### src/rtl/pipe_hazard_if.sv
// Hazard-controller bundle: hazard sources from the core (master) and the
// stall codes, PC strobes and perf counters returned by the controller (slave).
interface pipe_hazard_if #(
   parameter int CNT_W = 32
);
   logic [4:0]       id_rs1_addr;
   logic [4:0]       id_rs2_addr;
   logic             id_rs1_used;
   logic             id_rs2_used;
   logic             ex_mem_rena;
   logic [4:0]       ex_rd_waddr;
   logic             ex_redirect;
   logic             if_busy;
   logic             mem_busy;
   logic             pc_stall;
   logic             pc_redirect;
   logic [1:0]       stall_if_id;
   logic [1:0]       stall_id_ex;
   logic [1:0]       stall_ex_mem;
   logic [1:0]       stall_mem_wb;
   logic             kill_pending;
   logic [CNT_W-1:0] cnt_load_use;
   logic [CNT_W-1:0] cnt_redirect;
   logic [CNT_W-1:0] cnt_mem_wait;

   modport master (
      output id_rs1_addr, id_rs2_addr, id_rs1_used, id_rs2_used,
             ex_mem_rena, ex_rd_waddr, ex_redirect, if_busy, mem_busy,
      input  pc_stall, pc_redirect, stall_if_id, stall_id_ex, stall_ex_mem,
             stall_mem_wb, kill_pending, cnt_load_use, cnt_redirect, cnt_mem_wait
   );

   modport slave (
      input  id_rs1_addr, id_rs2_addr, id_rs1_used, id_rs2_used,
             ex_mem_rena, ex_rd_waddr, ex_redirect, if_busy, mem_busy,
      output pc_stall, pc_redirect, stall_if_id, stall_id_ex, stall_ex_mem,
             stall_mem_wb, kill_pending, cnt_load_use, cnt_redirect, cnt_mem_wait
   );
endinterface

### src/rtl/pipe_hazard_ctrl.sv
// Stall/flush controller for the 5-stage core, with a RUN/KILL FSM that drops a stale fetch.
// Stall-cause performance counters are built only when PIPE_PERF_EN is defined.
module pipe_hazard_ctrl #(
   parameter int CNT_W = 32
) (
   input  logic          clk,
   input  logic          rst,
   pipe_hazard_if.slave  hz
);
   localparam logic [1:0] STALL_NEXT = 2'b00;
   localparam logic [1:0] STALL_KEEP = 2'b01;
   localparam logic [1:0] STALL_ZERO = 2'b10;

   typedef enum logic {RUN, KILL} state_e;
   state_e state_q, state_d;

   logic load_use;
   logic case_lu;

   assign load_use = hz.ex_mem_rena && (hz.ex_rd_waddr != 5'd0) &&
                     ((hz.id_rs1_used && hz.id_rs1_addr == hz.ex_rd_waddr) ||
                      (hz.id_rs2_used && hz.id_rs2_addr == hz.ex_rd_waddr));

   always_ff @(posedge clk) begin
      if (rst) state_q <= RUN;
      else     state_q <= state_d;
   end

   always_comb begin
      hz.pc_stall     = 1'b0;
      hz.pc_redirect  = 1'b0;
      hz.stall_if_id  = STALL_NEXT;
      hz.stall_id_ex  = STALL_NEXT;
      hz.stall_ex_mem = STALL_NEXT;
      hz.stall_mem_wb = STALL_NEXT;
      case_lu         = 1'b0;
      // A held EX stage re-presents its redirect later, so mem_busy outranks it.
      if (hz.mem_busy) begin
         hz.pc_stall     = 1'b1;
         hz.stall_if_id  = STALL_KEEP;
         hz.stall_id_ex  = STALL_KEEP;
         hz.stall_ex_mem = STALL_KEEP;
         hz.stall_mem_wb = STALL_ZERO;
      end else if (hz.ex_redirect) begin
         hz.pc_redirect  = 1'b1;
         hz.stall_if_id  = STALL_ZERO;
         hz.stall_id_ex  = STALL_ZERO;
      end else if (load_use) begin
         case_lu         = 1'b1;
         hz.pc_stall     = 1'b1;
         hz.stall_if_id  = STALL_KEEP;
         hz.stall_id_ex  = STALL_ZERO;
      end else if (state_q == KILL || hz.if_busy) begin
         hz.pc_stall     = 1'b1;
         hz.stall_if_id  = STALL_ZERO;
      end
   end

   always_comb begin
      state_d = state_q;
      case (state_q)
         RUN:  if (hz.pc_redirect && hz.if_busy) state_d = KILL;
         KILL: if (!hz.if_busy) state_d = RUN;
         default: state_d = RUN;
      endcase
   end

   assign hz.kill_pending = (state_q == KILL);

`ifdef PIPE_PERF_EN
   localparam logic [CNT_W-1:0] ONE = CNT_W'(1);
   logic [CNT_W-1:0] cnt_load_use_q, cnt_load_use_d;
   logic [CNT_W-1:0] cnt_redirect_q, cnt_redirect_d;
   logic [CNT_W-1:0] cnt_mem_wait_q, cnt_mem_wait_d;

   // Saturating: an overflowed counter stays pinned at all-ones.
   always_comb begin
      cnt_load_use_d = cnt_load_use_q;
      cnt_redirect_d = cnt_redirect_q;
      cnt_mem_wait_d = cnt_mem_wait_q;
      if (case_lu && cnt_load_use_q != '1)        cnt_load_use_d = cnt_load_use_q + ONE;
      if (hz.pc_redirect && cnt_redirect_q != '1) cnt_redirect_d = cnt_redirect_q + ONE;
      if (hz.mem_busy && cnt_mem_wait_q != '1)    cnt_mem_wait_d = cnt_mem_wait_q + ONE;
   end

   always_ff @(posedge clk) begin
      if (rst) begin
         cnt_load_use_q <= '0;
         cnt_redirect_q <= '0;
         cnt_mem_wait_q <= '0;
      end else begin
         cnt_load_use_q <= cnt_load_use_d;
         cnt_redirect_q <= cnt_redirect_d;
         cnt_mem_wait_q <= cnt_mem_wait_d;
      end
   end

   assign hz.cnt_load_use = cnt_load_use_q;
   assign hz.cnt_redirect = cnt_redirect_q;
   assign hz.cnt_mem_wait = cnt_mem_wait_q;
`else
   assign hz.cnt_load_use = '0;
   assign hz.cnt_redirect = '0;
   assign hz.cnt_mem_wait = '0;
`endif
endmodule

### src/flat_wrapper.sv
// flat-port wrapper written by rule: the top's interface ports become plain ports
module pipe_hazard_ctrl_flat 
#(
   parameter int CNT_W = 32
)
  (clk, rst, hz_id_rs1_addr, hz_id_rs2_addr, hz_id_rs1_used, hz_id_rs2_used, hz_ex_mem_rena, hz_ex_rd_waddr, hz_ex_redirect, hz_if_busy, hz_mem_busy, hz_pc_stall, hz_pc_redirect, hz_stall_if_id, hz_stall_id_ex, hz_stall_ex_mem, hz_stall_mem_wb, hz_kill_pending, hz_cnt_load_use, hz_cnt_redirect, hz_cnt_mem_wait);
  pipe_hazard_if #(.CNT_W(CNT_W)) hz_i ();
  input  logic clk;
  input  logic rst;
  input wire logic [$bits(hz_i.id_rs1_addr)-1:0] hz_id_rs1_addr;
  input wire logic [$bits(hz_i.id_rs2_addr)-1:0] hz_id_rs2_addr;
  input wire logic [$bits(hz_i.id_rs1_used)-1:0] hz_id_rs1_used;
  input wire logic [$bits(hz_i.id_rs2_used)-1:0] hz_id_rs2_used;
  input wire logic [$bits(hz_i.ex_mem_rena)-1:0] hz_ex_mem_rena;
  input wire logic [$bits(hz_i.ex_rd_waddr)-1:0] hz_ex_rd_waddr;
  input wire logic [$bits(hz_i.ex_redirect)-1:0] hz_ex_redirect;
  input wire logic [$bits(hz_i.if_busy)-1:0] hz_if_busy;
  input wire logic [$bits(hz_i.mem_busy)-1:0] hz_mem_busy;
  output wire logic [$bits(hz_i.pc_stall)-1:0] hz_pc_stall;
  output wire logic [$bits(hz_i.pc_redirect)-1:0] hz_pc_redirect;
  output wire logic [$bits(hz_i.stall_if_id)-1:0] hz_stall_if_id;
  output wire logic [$bits(hz_i.stall_id_ex)-1:0] hz_stall_id_ex;
  output wire logic [$bits(hz_i.stall_ex_mem)-1:0] hz_stall_ex_mem;
  output wire logic [$bits(hz_i.stall_mem_wb)-1:0] hz_stall_mem_wb;
  output wire logic [$bits(hz_i.kill_pending)-1:0] hz_kill_pending;
  output wire logic [$bits(hz_i.cnt_load_use)-1:0] hz_cnt_load_use;
  output wire logic [$bits(hz_i.cnt_redirect)-1:0] hz_cnt_redirect;
  output wire logic [$bits(hz_i.cnt_mem_wait)-1:0] hz_cnt_mem_wait;
  assign hz_i.id_rs1_addr = hz_id_rs1_addr;
  assign hz_i.id_rs2_addr = hz_id_rs2_addr;
  assign hz_i.id_rs1_used = hz_id_rs1_used;
  assign hz_i.id_rs2_used = hz_id_rs2_used;
  assign hz_i.ex_mem_rena = hz_ex_mem_rena;
  assign hz_i.ex_rd_waddr = hz_ex_rd_waddr;
  assign hz_i.ex_redirect = hz_ex_redirect;
  assign hz_i.if_busy = hz_if_busy;
  assign hz_i.mem_busy = hz_mem_busy;
  assign hz_pc_stall = hz_i.pc_stall;
  assign hz_pc_redirect = hz_i.pc_redirect;
  assign hz_stall_if_id = hz_i.stall_if_id;
  assign hz_stall_id_ex = hz_i.stall_id_ex;
  assign hz_stall_ex_mem = hz_i.stall_ex_mem;
  assign hz_stall_mem_wb = hz_i.stall_mem_wb;
  assign hz_kill_pending = hz_i.kill_pending;
  assign hz_cnt_load_use = hz_i.cnt_load_use;
  assign hz_cnt_redirect = hz_i.cnt_redirect;
  assign hz_cnt_mem_wait = hz_i.cnt_mem_wait;
  pipe_hazard_ctrl #(.CNT_W(CNT_W)) u_core (.clk(clk), .rst(rst), .hz(hz_i));
endmodule
### config.mk
export PLATFORM = asap7
export DESIGN_NAME = pipe_hazard_ctrl_flat
export DESIGN_NICKNAME = d
export VERILOG_FILES = /design/src/rtl/pipe_hazard_if.sv /design/src/rtl/pipe_hazard_ctrl.sv /design/src/flat_wrapper.sv
export SDC_FILE = /design/constraint.sdc
export NUM_CORES = 1
export LEC_CHECK = 0
export ABC_CLOCK_PERIOD_IN_PS = 170
export CORE_ASPECT_RATIO = 1.2
export CORE_MARGIN = 2
export CORE_UTILIZATION = 40
export CORNER = TC
export CTS_BUF_LIST = BUFx8_ASAP7_75t_R BUFx16f_ASAP7_75t_R
export CTS_CLUSTER_SIZE = 30
export DETAILED_ROUTE_END_ITERATION = 10
export DONT_BUFFER_PORTS = 1
export HOLD_SLACK_MARGIN = 10.0
export MAX_ROUTING_LAYER = M5
export PLACE_DENSITY_LB_ADDON = 0.12
export SETUP_SLACK_MARGIN = 2.0
export SLEW_MARGIN = 25
export SYNTH_ARGS = -nofsm -noshare
export SYNTH_HDL_FRONTEND = slang
export SYNTH_SLANG_ARGS = --single-unit
### constraint.sdc
# times in ps, capacitances in fF
create_clock -name clk -period 170 [get_ports clk]
set_clock_uncertainty 10 [all_clocks]
set_input_delay 25.5 -clock clk [delete_from_list [all_inputs] [get_ports clk]]
set_output_delay 25.5 -clock clk [all_outputs]
set_load 5 [all_outputs]
* Yosys cells after proc, flatten, opt, wreduce, memory -nomap -nowiden *
Cells that the tools add are included.

storage, ports and cells
  flip-flop bits (word level) = 1
  input bits = 23
  word-level logic and storage cells = 30
  output and inout bits = 107

operators by class
  reductions and logical operators = 8
  bitwise logic cells = 1
  mux-type cells = 18
  eq/ne operators = 2

operator list
  cell               number
  $mux 2             8
  $eq 5x5->1         2
  $mux 1             9
  $logic_and 1x1->1  5
  $reduce_bool 5->1  1
  $logic_or 1x1->1   2
  $pmux 1 s2         1
  $not 1->1          1

* Logic depth before layout (Yosys ltp) *
Gate-level depths: netlist of the first run.

  word-level depth = 7
  gate-level depth with buffers = 4
  gate-level depth less buffers = 4

* Worst setup path after synthesis of the first run *
No wires, ideal clock.

  kind = input port to output port
  start = input hz_ex_rd_waddr[0]
  end = output hz_pc_stall
  buffers on the path = 0
  data arrival time = 150.9 ps
  path slack = -16.4 ps
  data required time = 134.5 ps
  stages = 4
  cells stage by stage = XNOR2x2 > AND4x1 > AO22x2 > AO221x2

between the ends
  word-level cells in the longest chain between the ends = 7
  elaborated cells between the ends (all ways) = 11
  classes of those cells = eq/ne: 2; mux: 3; reduce/logical: 6

ends and longest elaborated chain
  what                                  RTL line                                        source
  start: declaration                    flat_wrapper.sv:15                              input wire logic [$bits(hz_i.ex_rd_waddr)-1:0] hz_ex_rd_waddr;
  $eq 5x5->1 (on tied branches)         pipe_hazard_ctrl.sv:21, pipe_hazard_ctrl.sv:22
  $logic_and 1x1->1 (on tied branches)  pipe_hazard_ctrl.sv:21, pipe_hazard_ctrl.sv:22
  $logic_or 1x1->1                      pipe_hazard_ctrl.sv:21                          ((hz.id_rs1_used && hz.id_rs1_addr == hz.ex_rd_waddr) ||
  $logic_and 1x1->1 *                   pipe_hazard_ctrl.sv:20                          assign load_use = hz.ex_mem_rena && (hz.ex_rd_waddr != 5'd0) &&
  $mux 1 *                              pipe_hazard_ctrl.sv:48                          end else if (load_use) begin
  $mux 1 *                              pipe_hazard_ctrl.sv:44                          end else if (hz.ex_redirect) begin
  $mux 1 *                              pipe_hazard_ctrl.sv:38                          if (hz.mem_busy) begin
  end: declaration                      flat_wrapper.sv:19                              output wire logic [$bits(hz_i.pc_stall)-1:0] hz_pc_stall;

Mark *: on every way between the ends. The rest lies on a longest branch, timed or not.

* Worst setup path after layout of the first run *
  start = input hz_id_rs1_addr[0]
  end = output hz_stall_if_id[1]

between the ends
  word-level cells in the longest chain between the ends = 7

ends and longest elaborated chain
  what                RTL line                source
  start: declaration  flat_wrapper.sv:10      input wire logic [$bits(hz_i.id_rs1_addr)-1:0] hz_id_rs1_addr;
  $eq 5x5->1          pipe_hazard_ctrl.sv:21
  $logic_and 1x1->1   pipe_hazard_ctrl.sv:21
  $logic_or 1x1->1    pipe_hazard_ctrl.sv:21
  $logic_and 1x1->1   pipe_hazard_ctrl.sv:20
  $mux 2              pipe_hazard_ctrl.sv:48
  $mux 2              pipe_hazard_ctrl.sv:44
  $mux 2              pipe_hazard_ctrl.sv:38
  end: declaration    flat_wrapper.sv:21      output wire logic [$bits(hz_i.stall_if_id)-1:0] hz_stall_if_id;

Every way passes these cells.

==> impl_metrics.json, run 1 <==
{
  "coreArea_um2": 25.7,
  "fin_crit_sh_pct": 112,
  "grt_first_pass_wirelength_um": 478,
  "clkTransAtPathRegs_ps": 0.2,
  "critPathLaunch": "hz_id_rs1_addr[0]",
  "grt_max_degree": 10,
  "track_usage_pct": 5.97,
  "dr.first_iter.drc_count": 3,
  "hold_class": "in2reg",
  "largest_reg_flops": 1,
  "r2r_slack_ps": 29,
  "drc_errors": 0,
  "utilization_pct": 37.9,
  "synth-seq-area-share_pct": 2.59,
  "final_nets": 159,
  "cap_violations": 0,
  "drt_pass1_iterations": 2,
  "drive_above_1_share_pct": 15.7,
  "worst_slew_pin_slew_ps": 52.8,
  "portBuffers": 0,
  "ff2ff_path_depth": 3,
  "io_pins": 130,
  "dp_hpwl_um": 363,
  "dieArea_um2": 86.7,
  "dieHeight_um": 9.81,
  "cts_hold_repair.buffers": 0,
  "syn_area_per_cell_um2": 0.0840,
  "synth_top_area_share_pct": 65.4,
  "ys_warn_count": 1,
  "vias": 656,
  "ys_ff_latch": 1,
  "routed-wl-m3_um": 102,
  "worstSetupEndpointType": "primary output",
  "wire_per_inst_um": 2.09,
  "place_inst": 174,
  "max_slew_margin_pct": 83.5,
  "fmax_mhz": 5240,
  "vdd_ir_drop_max_mv": 3.10,
  "p_leak_uw": 0.00373,
  "vias_per_cell": 3.77,
  "rr_startpoint": "u_core.hz.kill_pending",
  "syn_area_um2": 11.3,
  "r2r_end": "u_core.hz.kill_pending",
  "fin_ws_ps": -20.8,
  "die_x_um": 8.84,
  "synth_area_leader_cell": "BUFx2",
  "dp_slack_ps": -22.3,
  "synth.distinct_cells": 16,
  "p_per_area_mw_per_mm2": 11100,
  "layout_min_cycle_time_ps": 191,
  "crit_end": "hz_stall_if_id[1]",
  "startpoint_type": "input port",
  "drv_slew": 0,
  "m4_length_um": 99,
  "status": "complete, but fails checks",
  "rsz0062_at_grt": "yes",
  "antenna_cells": 0,
  "fillCellCount": 158,
  "violations": "setup timing",
  "initial_core_util_pct": 43.9,
  "syn_inst": 134,
  "area_growth_syn_to_layout_pct": -13.6,
  "row_count": 20,
  "critPathKind": "in2out",
  "synthTopCellsByArea": "BUFx2 (65%), XNOR2x2 (14%), DFFHQNx1 (2.6%), OA211x2 (2.1%), INVx1 (1.9%)",
  "clk-insertion-delay-late_ps": 0.05,
  "final_hold_viol_count": 0,
  "wl_m2_um": 74,
  "required_ps": 135,
  "drt-total-wl_um": 363,
  "finalSetupViolations": 4,
  "critPathArrivalTime_ps": 155,
  "postCtsSetupBuffers": 0,
  "grt.overflow.total": 0,
  "place.gp.congestion": 0.576,
  "fin_cells": 174,
  "first_global_vias": 760,
  "crit_fanout": 4,
  "drtAntennaViolNets": 0
}
==> layout make-up <==
| class | count | area, um^2 | area share [%] |
|---|---|---|---|
| multi-input combinational | 26 | 3.35 | 34.5 |
| inverter | 5 | 0.219 | 2.25 |
| tie | 98 | 4.29 | 44.1 |
| sequential | 1 | 0.292 | 3.00 |
| tap | 40 | 1.17 | 12.0 |
| timing repair buffer | 4 | 0.408 | 4.20 |
==> layer usage <==
| metal | up-vias | share of wire [%] | GRT usage (%) |
|---|---|---|---|
| M1 | 219 | - | - |
| M2 | 224 | 20 | 5.63 |
| M3 | 144 | 28 | 5.85 |
| M4 | 69 | 27 | 6.43 |
| M5 | 0 | 24 | 6.05 |
| M6 | 0 | 0 | - |
| M7 | - | 0 | - |
==> per-stage QoR <==
stage	hold WS [ps]	power (uW)	TNS [ps]	instance area, um^2
floorplan	38.3	142	-48.4	15.5
global placement	38.7	104	-71.4	9.71
detailed placement	38.7	104	-73.2	9.71
CTS	38.7	104	-73.8	9.71
global route	38.6	112	-77.0	9.72
finish	38.5	108	-61.6	9.72
==> kinds of logic after synthesis <==
| logic type | synth area share, % |
|---|---|
| other | 0.389 |
| AO/OA/AOI/OAI | 7.90 |
| buffers and inverters | 67.4 |
| flip-flops | 2.59 |
| XOR/XNOR | 14.2 |
| AND/OR/NAND/NOR | 7.51 |
==> report_power, final <==
part           internal, uW  leakage, uW  total, uW  switching [uW]
Sequential             7.50     0.000222       7.64           0.141
Combinational          15.7      0.00351        100            84.6
Clock                     0            0          0               0
Total                  23.2      0.00373        108            84.7
==> synth_stat cells <==
library cell,count
BUFx2,101
XNOR2x2,10
INVx1,5
AND2x2,2
AND3x1,2
AND4x1,2
AO21x1,2
OA211x2,2
AO221x2,1
AO22x2,1
AOI211x1,1
DFFHQNx1,1
NAND2x1,1
NOR2x1,1
OR5x1,1
TIELOx1,1
==> critical path: stages <==
cell and delay (ps):
XNOR2x2 26, AND4x1 30, AO22x2 27, AOI211x1 21
BUFx6f 25
==> how the worst min path moves through the flow <==
stage | start | to | slack [ps] | cells past startpoint
after floorplan | hz_if_busy | u_core.hz.kill_pending | 38 | 1
after global placement | hz_if_busy | u_core.hz.kill_pending | 39 | 1
after detailed placement | hz_if_busy | u_core.hz.kill_pending | 39 | 1
after CTS | hz_if_busy | u_core.hz.kill_pending | 39 | 1
after global routing | hz_if_busy | u_core.hz.kill_pending | 39 | 1
final | hz_if_busy | u_core.hz.kill_pending | 38 | 1
==> placed cells by master (no fill, tap or decap), types with 2 or more instances in the layout <==
master / synthesis / layout
AND2x2: 2 / 2
AND3x1: 2 / 2
AND4x1: 2 / 2
BUFx3: 0 / 3
INVx1: 5 / 5
OA211x2: 2 / 2
TIELOx1: 1 / 98
XNOR2x2: 10 / 10
==> timing repair <==
action,CTS,global route
setup endpoints to repair,4,4
pin swaps,2,2
resized for setup,0,1
(Power assumes the default switching activity.)
==> run 2, diff against run 1 <==
--- a/config.mk
+++ b/config.mk
@@ -10,7 +10,7 @@
 export CORE_MARGIN = 2
 export CORE_UTILIZATION = 40
 export CORNER = TC
-export CTS_BUF_LIST = BUFx8_ASAP7_75t_R BUFx16f_ASAP7_75t_R
+export CTS_BUF_LIST = BUFx4_ASAP7_75t_R
 export CTS_CLUSTER_SIZE = 30
 export DETAILED_ROUTE_END_ITERATION = 10
 export DONT_BUFFER_PORTS = 1
@@ -22,3 +22,4 @@
 export SYNTH_ARGS = -nofsm -noshare
 export SYNTH_HDL_FRONTEND = slang
 export SYNTH_SLANG_ARGS = --single-unit
+export TNS_END_PERCENT = 30
==> run 2 against run 1 <==
  * The flow still finishes with violations (setup timing)
  * Critical path type unchanged
  * Register-to-register slack barely moved
  * Sequential share of layout area hardly changed
  * First-iteration DRC count is 100% lower
  * Largest power group unchanged
  * Final cell count unchanged
  * Total power shrank 0.15%
  * Critical path depth unchanged
==> impl_metrics.json, run 2 (synthesis gave the netlist of run 1 again) <==
{
  "multiInputGateArea_um2": 3.34,
  "hold_class": "in2reg",
  "required_ps": 135,
  "critPathKind": "in2out",
  "post_cts_resized": 0,
  "switchingPower_uw": 84.7,
  "internal-power_uw": 23.1,
  "combinationalPowerShare_pct": 92.9,
  "grt.overflow.total": 0,
  "die_x_um": 8.84,
  "dr.first_iter.drc_count": 0,
  "clk-insertion-delay-late_ps": 0.05,
  "initial_core_util_pct": 43.9,
  "drc_errors": 0,
  "power_frac_clock_pct": 0,
  "crit_fanout": 4,
  "first_global_vias": 736,
  "p_leak_uw": 0.00371,
  "drt_pass1_iterations": 1,
  "mostFrequentLayoutCell": "TIELOx1",
  "grt_first_pass_wirelength_um": 472,
  "io_pins": 130,
  "violations": "setup timing",
  "fmax_mhz": 5240,
  "layout_min_cycle_time_ps": 191,
  "fillCellCount": 157,
  "drv_slew": 0,
  "utilization_pct": 37.8,
  "dp_slack_ps": -21.8,
  "rsz0062_at_grt": "yes",
  "p_per_area_mw_per_mm2": 11100,
  "row_count": 20,
  "worstSetupEndpointType": "primary output",
  "max_slew_margin_pct": 82.9,
  "wire_per_inst_um": 2.08,
  "cts_hold_repair.buffers": 0,
  "fin_ws_ps": -20.7,
  "drive_above_1_share_pct": 14.9,
  "startpoint_type": "input port",
  "track_usage_pct": 5.92,
  "portBuffers": 0,
  "final_hold_viol_count": 0,
  "grt_max_degree": 10,
  "coreArea_um2": 25.7,
  "drtAntennaViolNets": 0,
  "critPathArrivalTime_ps": 155,
  "dieHeight_um": 9.81,
  "total_power_uw": 108,
  "hold-worst-slack_ps": 38.4,
  "finalSetupViolations": 4,
  "place.gp.congestion": 0.583,
  "p_seq_share_pct": 7.1,
  "antenna_cells": 0,
  "clkTransAtPathRegs_ps": 0.2,
  "cap_violations": 0,
  "area_growth_syn_to_layout_pct": -13.7,
  "vias": 675,
  "layout_common_cells": "TIELOx1 (98), XNOR2x2 (10), INVx1 (5)",
  "regArea_um2": 0.292,
  "worst_slew_pin_slew_ps": 54.8,
  "final_nets": 159,
  "dieArea_um2": 86.7,
  "status": "complete, but fails checks",
  "drt-total-wl_um": 362,
  "vdd_ir_drop_max_mv": 3.58,
  "dp_hpwl_um": 360,
  "fin_crit_sh_pct": 112,
  "power.share.switching_pct": 78.6,
  "largest_reg_flops": 1,
  "vias_per_cell": 3.88
}
-- run 2: changes by cell type in the layout (fill, tap and decap cells not counted) --
cell	previous run	this run
AO21x1	1	2
AO21x2	1	0
-- run 2: final cells by class --
cell class	count	share of cell area [%]
sequential	1	3.00
timing repair buffer	4	4.20
tap	40	12.0
multi-input combinational	26	34.4
inverter	5	2.25
tie	98	44.1
-- run 2: power groups by stage --
stage / logic, uW / registers [uW] / clock network [uW]
global route: 105 / 7.64 / 0
floorplan: 135 / 7.70 / 0
global placement: 96.6 / 7.63 / 0
finish: 100 / 7.63 / 0
CTS: 96.7 / 7.63 / 0
detailed placement: 96.7 / 7.63 / 0
-- run 2: timing repair --
action | 4_1_cts | 5_1_grt
pin swaps | 1 | 2
endpoints found under the setup margin | 4 | 4
setup buffers | 0 | 0
-- run 2: metal layers --
layer | wire length (um) | up-vias | part of all wire, % | track usage (%)
M2 | 73 | 241 | 20 | 4.86
M7 | 0 | - | 0 | -
M6 | 0 | 0 | 0 | -
M1 | - | 219 | - | -
M4 | 105 | 70 | 29 | 7.14
M5 | 83 | 0 | 23 | 5.77
M3 | 99 | 145 | 27 | 6.03
-- run 2: worst paths after layout --
check,from,endpoint,slack (ps),depth (start not counted)
min reg2reg,u_core.hz.kill_pending,u_core.hz.kill_pending,89,3
max reg2reg,u_core.hz.kill_pending,u_core.hz.kill_pending,31,3
min,hz_if_busy,u_core.hz.kill_pending,38,1
max,hz_id_rs1_addr[0],hz_stall_if_id[1],-21,5
-- run 2: worst max-delay path, stage by stage --
cell	delay, ps
XNOR2x2	26
AND4x1	30
AO22x2	27
AOI211x1	20
BUFx6f	26
-- run 2: stage by stage --
stage	setup TNS (ps)	cells	instance area, um^2
3_3_place_gp	-71.3	174	9.71
3_5_place_dp	-72.1	174	9.71
4_1_cts	-71.9	174	9.71
2_1_floorplan	-48.4	231	15.5
6_report	-68.6	174	9.71
5_1_grt	-79.0	174	9.71
==> run 3, diff against run 2 <==
==> constraint.sdc (replaced) <==
# times in ps, capacitances in fF
create_clock -name clk -period 170 [get_ports clk]
set_clock_uncertainty 10 [all_clocks]
set_input_delay 25.5 -clock clk [delete_from_list [all_inputs] [get_ports clk]]
set_output_delay 25.5 -clock clk [all_outputs]
set_load 10 [all_outputs]
==> run 3 against run 2 <==
  * The run still ends with setup timing unresolved
  * Final cell count is 0.57% higher
  * Critical endpoint is now hz_pc_stall
  * Register-to-register slack gained 9 ps
  * Wire length unchanged
  * Combinational power is 77% higher
  * Global-route usage hardly changed
  * Total power up 72%
  * Via count fell by 1.8%
  * Sequential cell count did not move
  * Worst setup slack got worse by 9.2 ps
  * Utilization increased by 0.80 points
==> impl_metrics.json, run 3 (synthesis gave the netlist of run 1 again) <==
{
  "largest_reg_flops": 1,
  "max_stage_delay_ps": 54,
  "io_pins": 130,
  "max_slew_margin_pct": 82.4,
  "hp-start": "hz_if_busy",
  "layout_common_cells": "TIELOx1 (98), XNOR2x2 (10), INVx1 (5)",
  "holdPathEnd": "u_core.hz.kill_pending",
  "place_inst": 175,
  "grt_use_m4_pct": 7.42,
  "drv_slew": 0,
  "portBuffers": 0,
  "violations": "setup timing",
  "r2r_end": "u_core.hz.kill_pending",
  "grtUsagem2_pct": 5.51,
  "fin_crit_sh_pct": 118,
  "regArea_um2": 0.292,
  "p_per_area_mw_per_mm2": 18700,
  "finalSetupViolations": 4,
  "postCtsSetupBuffers": 0,
  "grt_max_degree": 10,
  "grt.overflow.total": 0,
  "internal-power_uw": 24.7,
  "grt_use_m3_pct": 5.51,
  "hold-worst-slack_ps": 38.6,
  "total_power_uw": 185,
  "post_cts_resized": 0,
  "layout_min_cycle_time_ps": 200,
  "p_leak_uw": 0.00398,
  "top_usage_layer": "M4",
  "dp_hpwl_um": 362,
  "dieArea_um2": 86.7,
  "fmax_mhz": 5000,
  "p_seq_share_pct": 4.2,
  "cap_violations": 0,
  "vdd_ir_drop_max_mv": 6.06,
  "ff2ff_path_depth": 2,
  "mostFrequentLayoutCell": "TIELOx1",
  "fin_cells": 175,
  "rr_startpoint": "u_core.hz.kill_pending",
  "switchingPower_uw": 160,
  "clkTransAtPathRegs_ps": 0.2,
  "power_frac_clock_pct": 0,
  "drt_pass1_iterations": 3,
  "vias_per_cell": 3.79,
  "initial_core_util_pct": 43.9,
  "slowest_stage": "AO221x2",
  "status": "complete, but fails checks",
  "dieHeight_um": 9.81,
  "final_hold_viol_count": 0,
  "dr.first_iter.drc_count": 6,
  "critical_path.cell_chain": "XNOR2x2, AND4x1, AO22x2, AO221x2",
  "startpoint_type": "input port",
  "wire_per_inst_um": 2.07,
  "drtAntennaViolNets": 0,
  "holdPathStages": 1,
  "critPathArrivalTime_ps": 164,
  "area_growth_syn_to_layout_pct": -11.9,
  "critPathKind": "in2out",
  "rsz0062_at_grt": "yes",
  "critPathLaunch": "hz_id_rs1_addr[0]",
  "required_ps": 135,
  "tns_ps": -96.3,
  "antenna_cells": 0,
  "place.gp.congestion": 0.585,
  "drive_above_1_share_pct": 15.6,
  "die_x_um": 8.84,
  "grt_first_pass_wirelength_um": 471,
  "crit_fanout": 4,
  "final_nets": 160,
  "cts_hold_repair.buffers": 0,
  "r2r_slack_ps": 39,
  "hold_class": "in2reg",
  "multiInputGateArea_um2": 3.34,
  "power.share.switching_pct": 86.7,
  "drt-total-wl_um": 362,
  "clk-insertion-delay-late_ps": 0.05,
  "vias": 663,
  "first_global_vias": 738,
  "drc_errors": 0,
  "coreArea_um2": 25.7,
  "worst_slew_pin_slew_ps": 56.4,
  "fin_ws_ps": -30.0,
  "track_usage_pct": 5.93,
  "combinationalPowerShare_pct": 95.8,
  "row_count": 20,
  "worstSetupEndpointType": "primary output",
  "fillCellCount": 173
}
[run 3: changes by cell type in the layout (fill, tap and decap cells not counted)]
cell,previous run,this run
BUFx3,3,2
BUFx6f,1,3
[run 3: repair_timing]
| action | 4_1_cts | 5_1_grt |
|---|---|---|
| pin swaps | 2 | 0 |
| setup endpoints to repair | 4 | 4 |
| gates cloned | 0 | 0 |
[run 3: layer usage]
metal / wire length [um] / share of wire, % / vias to the layer above
M3: 92 / 25 / 148
M2: 80 / 22 / 233
M7: 0 / 0 / -
M6: 0 / 0 / 0
M1: - / - / 221
M5: 80 / 22 / 0
M4: 109 / 30 / 61
[run 3: final cells by class]
cell class | instances | share of cell area [%]
Tie cell | 98 | 43.2
Inverter | 5 | 2.21
Timing Repair Buffer | 5 | 6.18
Multi-Input combinational cell | 26 | 33.7
Sequential cell | 1 | 2.94
Tap cell | 40 | 11.8
[run 3: worst max-delay path, delay by kind of cell]
family	cells	cell delay (ps)
xor+xnor	1	26
simple gates	1	30
compound gates	2	82
[run 3: power by group through the flow]
stage,clock [uW],sequential (uW),combinational [uW]
final,0,7.74,177
after global routing,0,7.75,182
after CTS,0,7.74,174
after detailed placement,0,7.74,174
after global placement,0,7.74,174
after floorplan,0,7.70,213
[run 3: worst max path at each step]
| stage | slack, ps | cells after the start | to |
|---|---|---|---|
| 2_1_floorplan | -43 | 4 | hz_stall_if_id[1] |
| 3_3_place_gp | -31 | 4 | hz_pc_stall |
| 3_5_place_dp | -33 | 4 | hz_pc_stall |
| 4_1_cts | -31 | 4 | hz_pc_stall |
| 5_1_grt | -33 | 4 | hz_pc_stall |
| 6_report | -30 | 4 | hz_pc_stall |
[run 3: per-stage QoR]
stage / utilization [%] / setup slack (ps) / instance area (um^2)
after floorplan: - / -42.6 / 15.5
after global placement: 38.6 / -31.3 / 9.91
after detailed placement: 38.6 / -32.5 / 9.91
after CTS: 38.6 / -31.1 / 9.91
after global routing: 38.6 / -32.7 / 9.91
final: 38.6 / -30.0 / 9.91
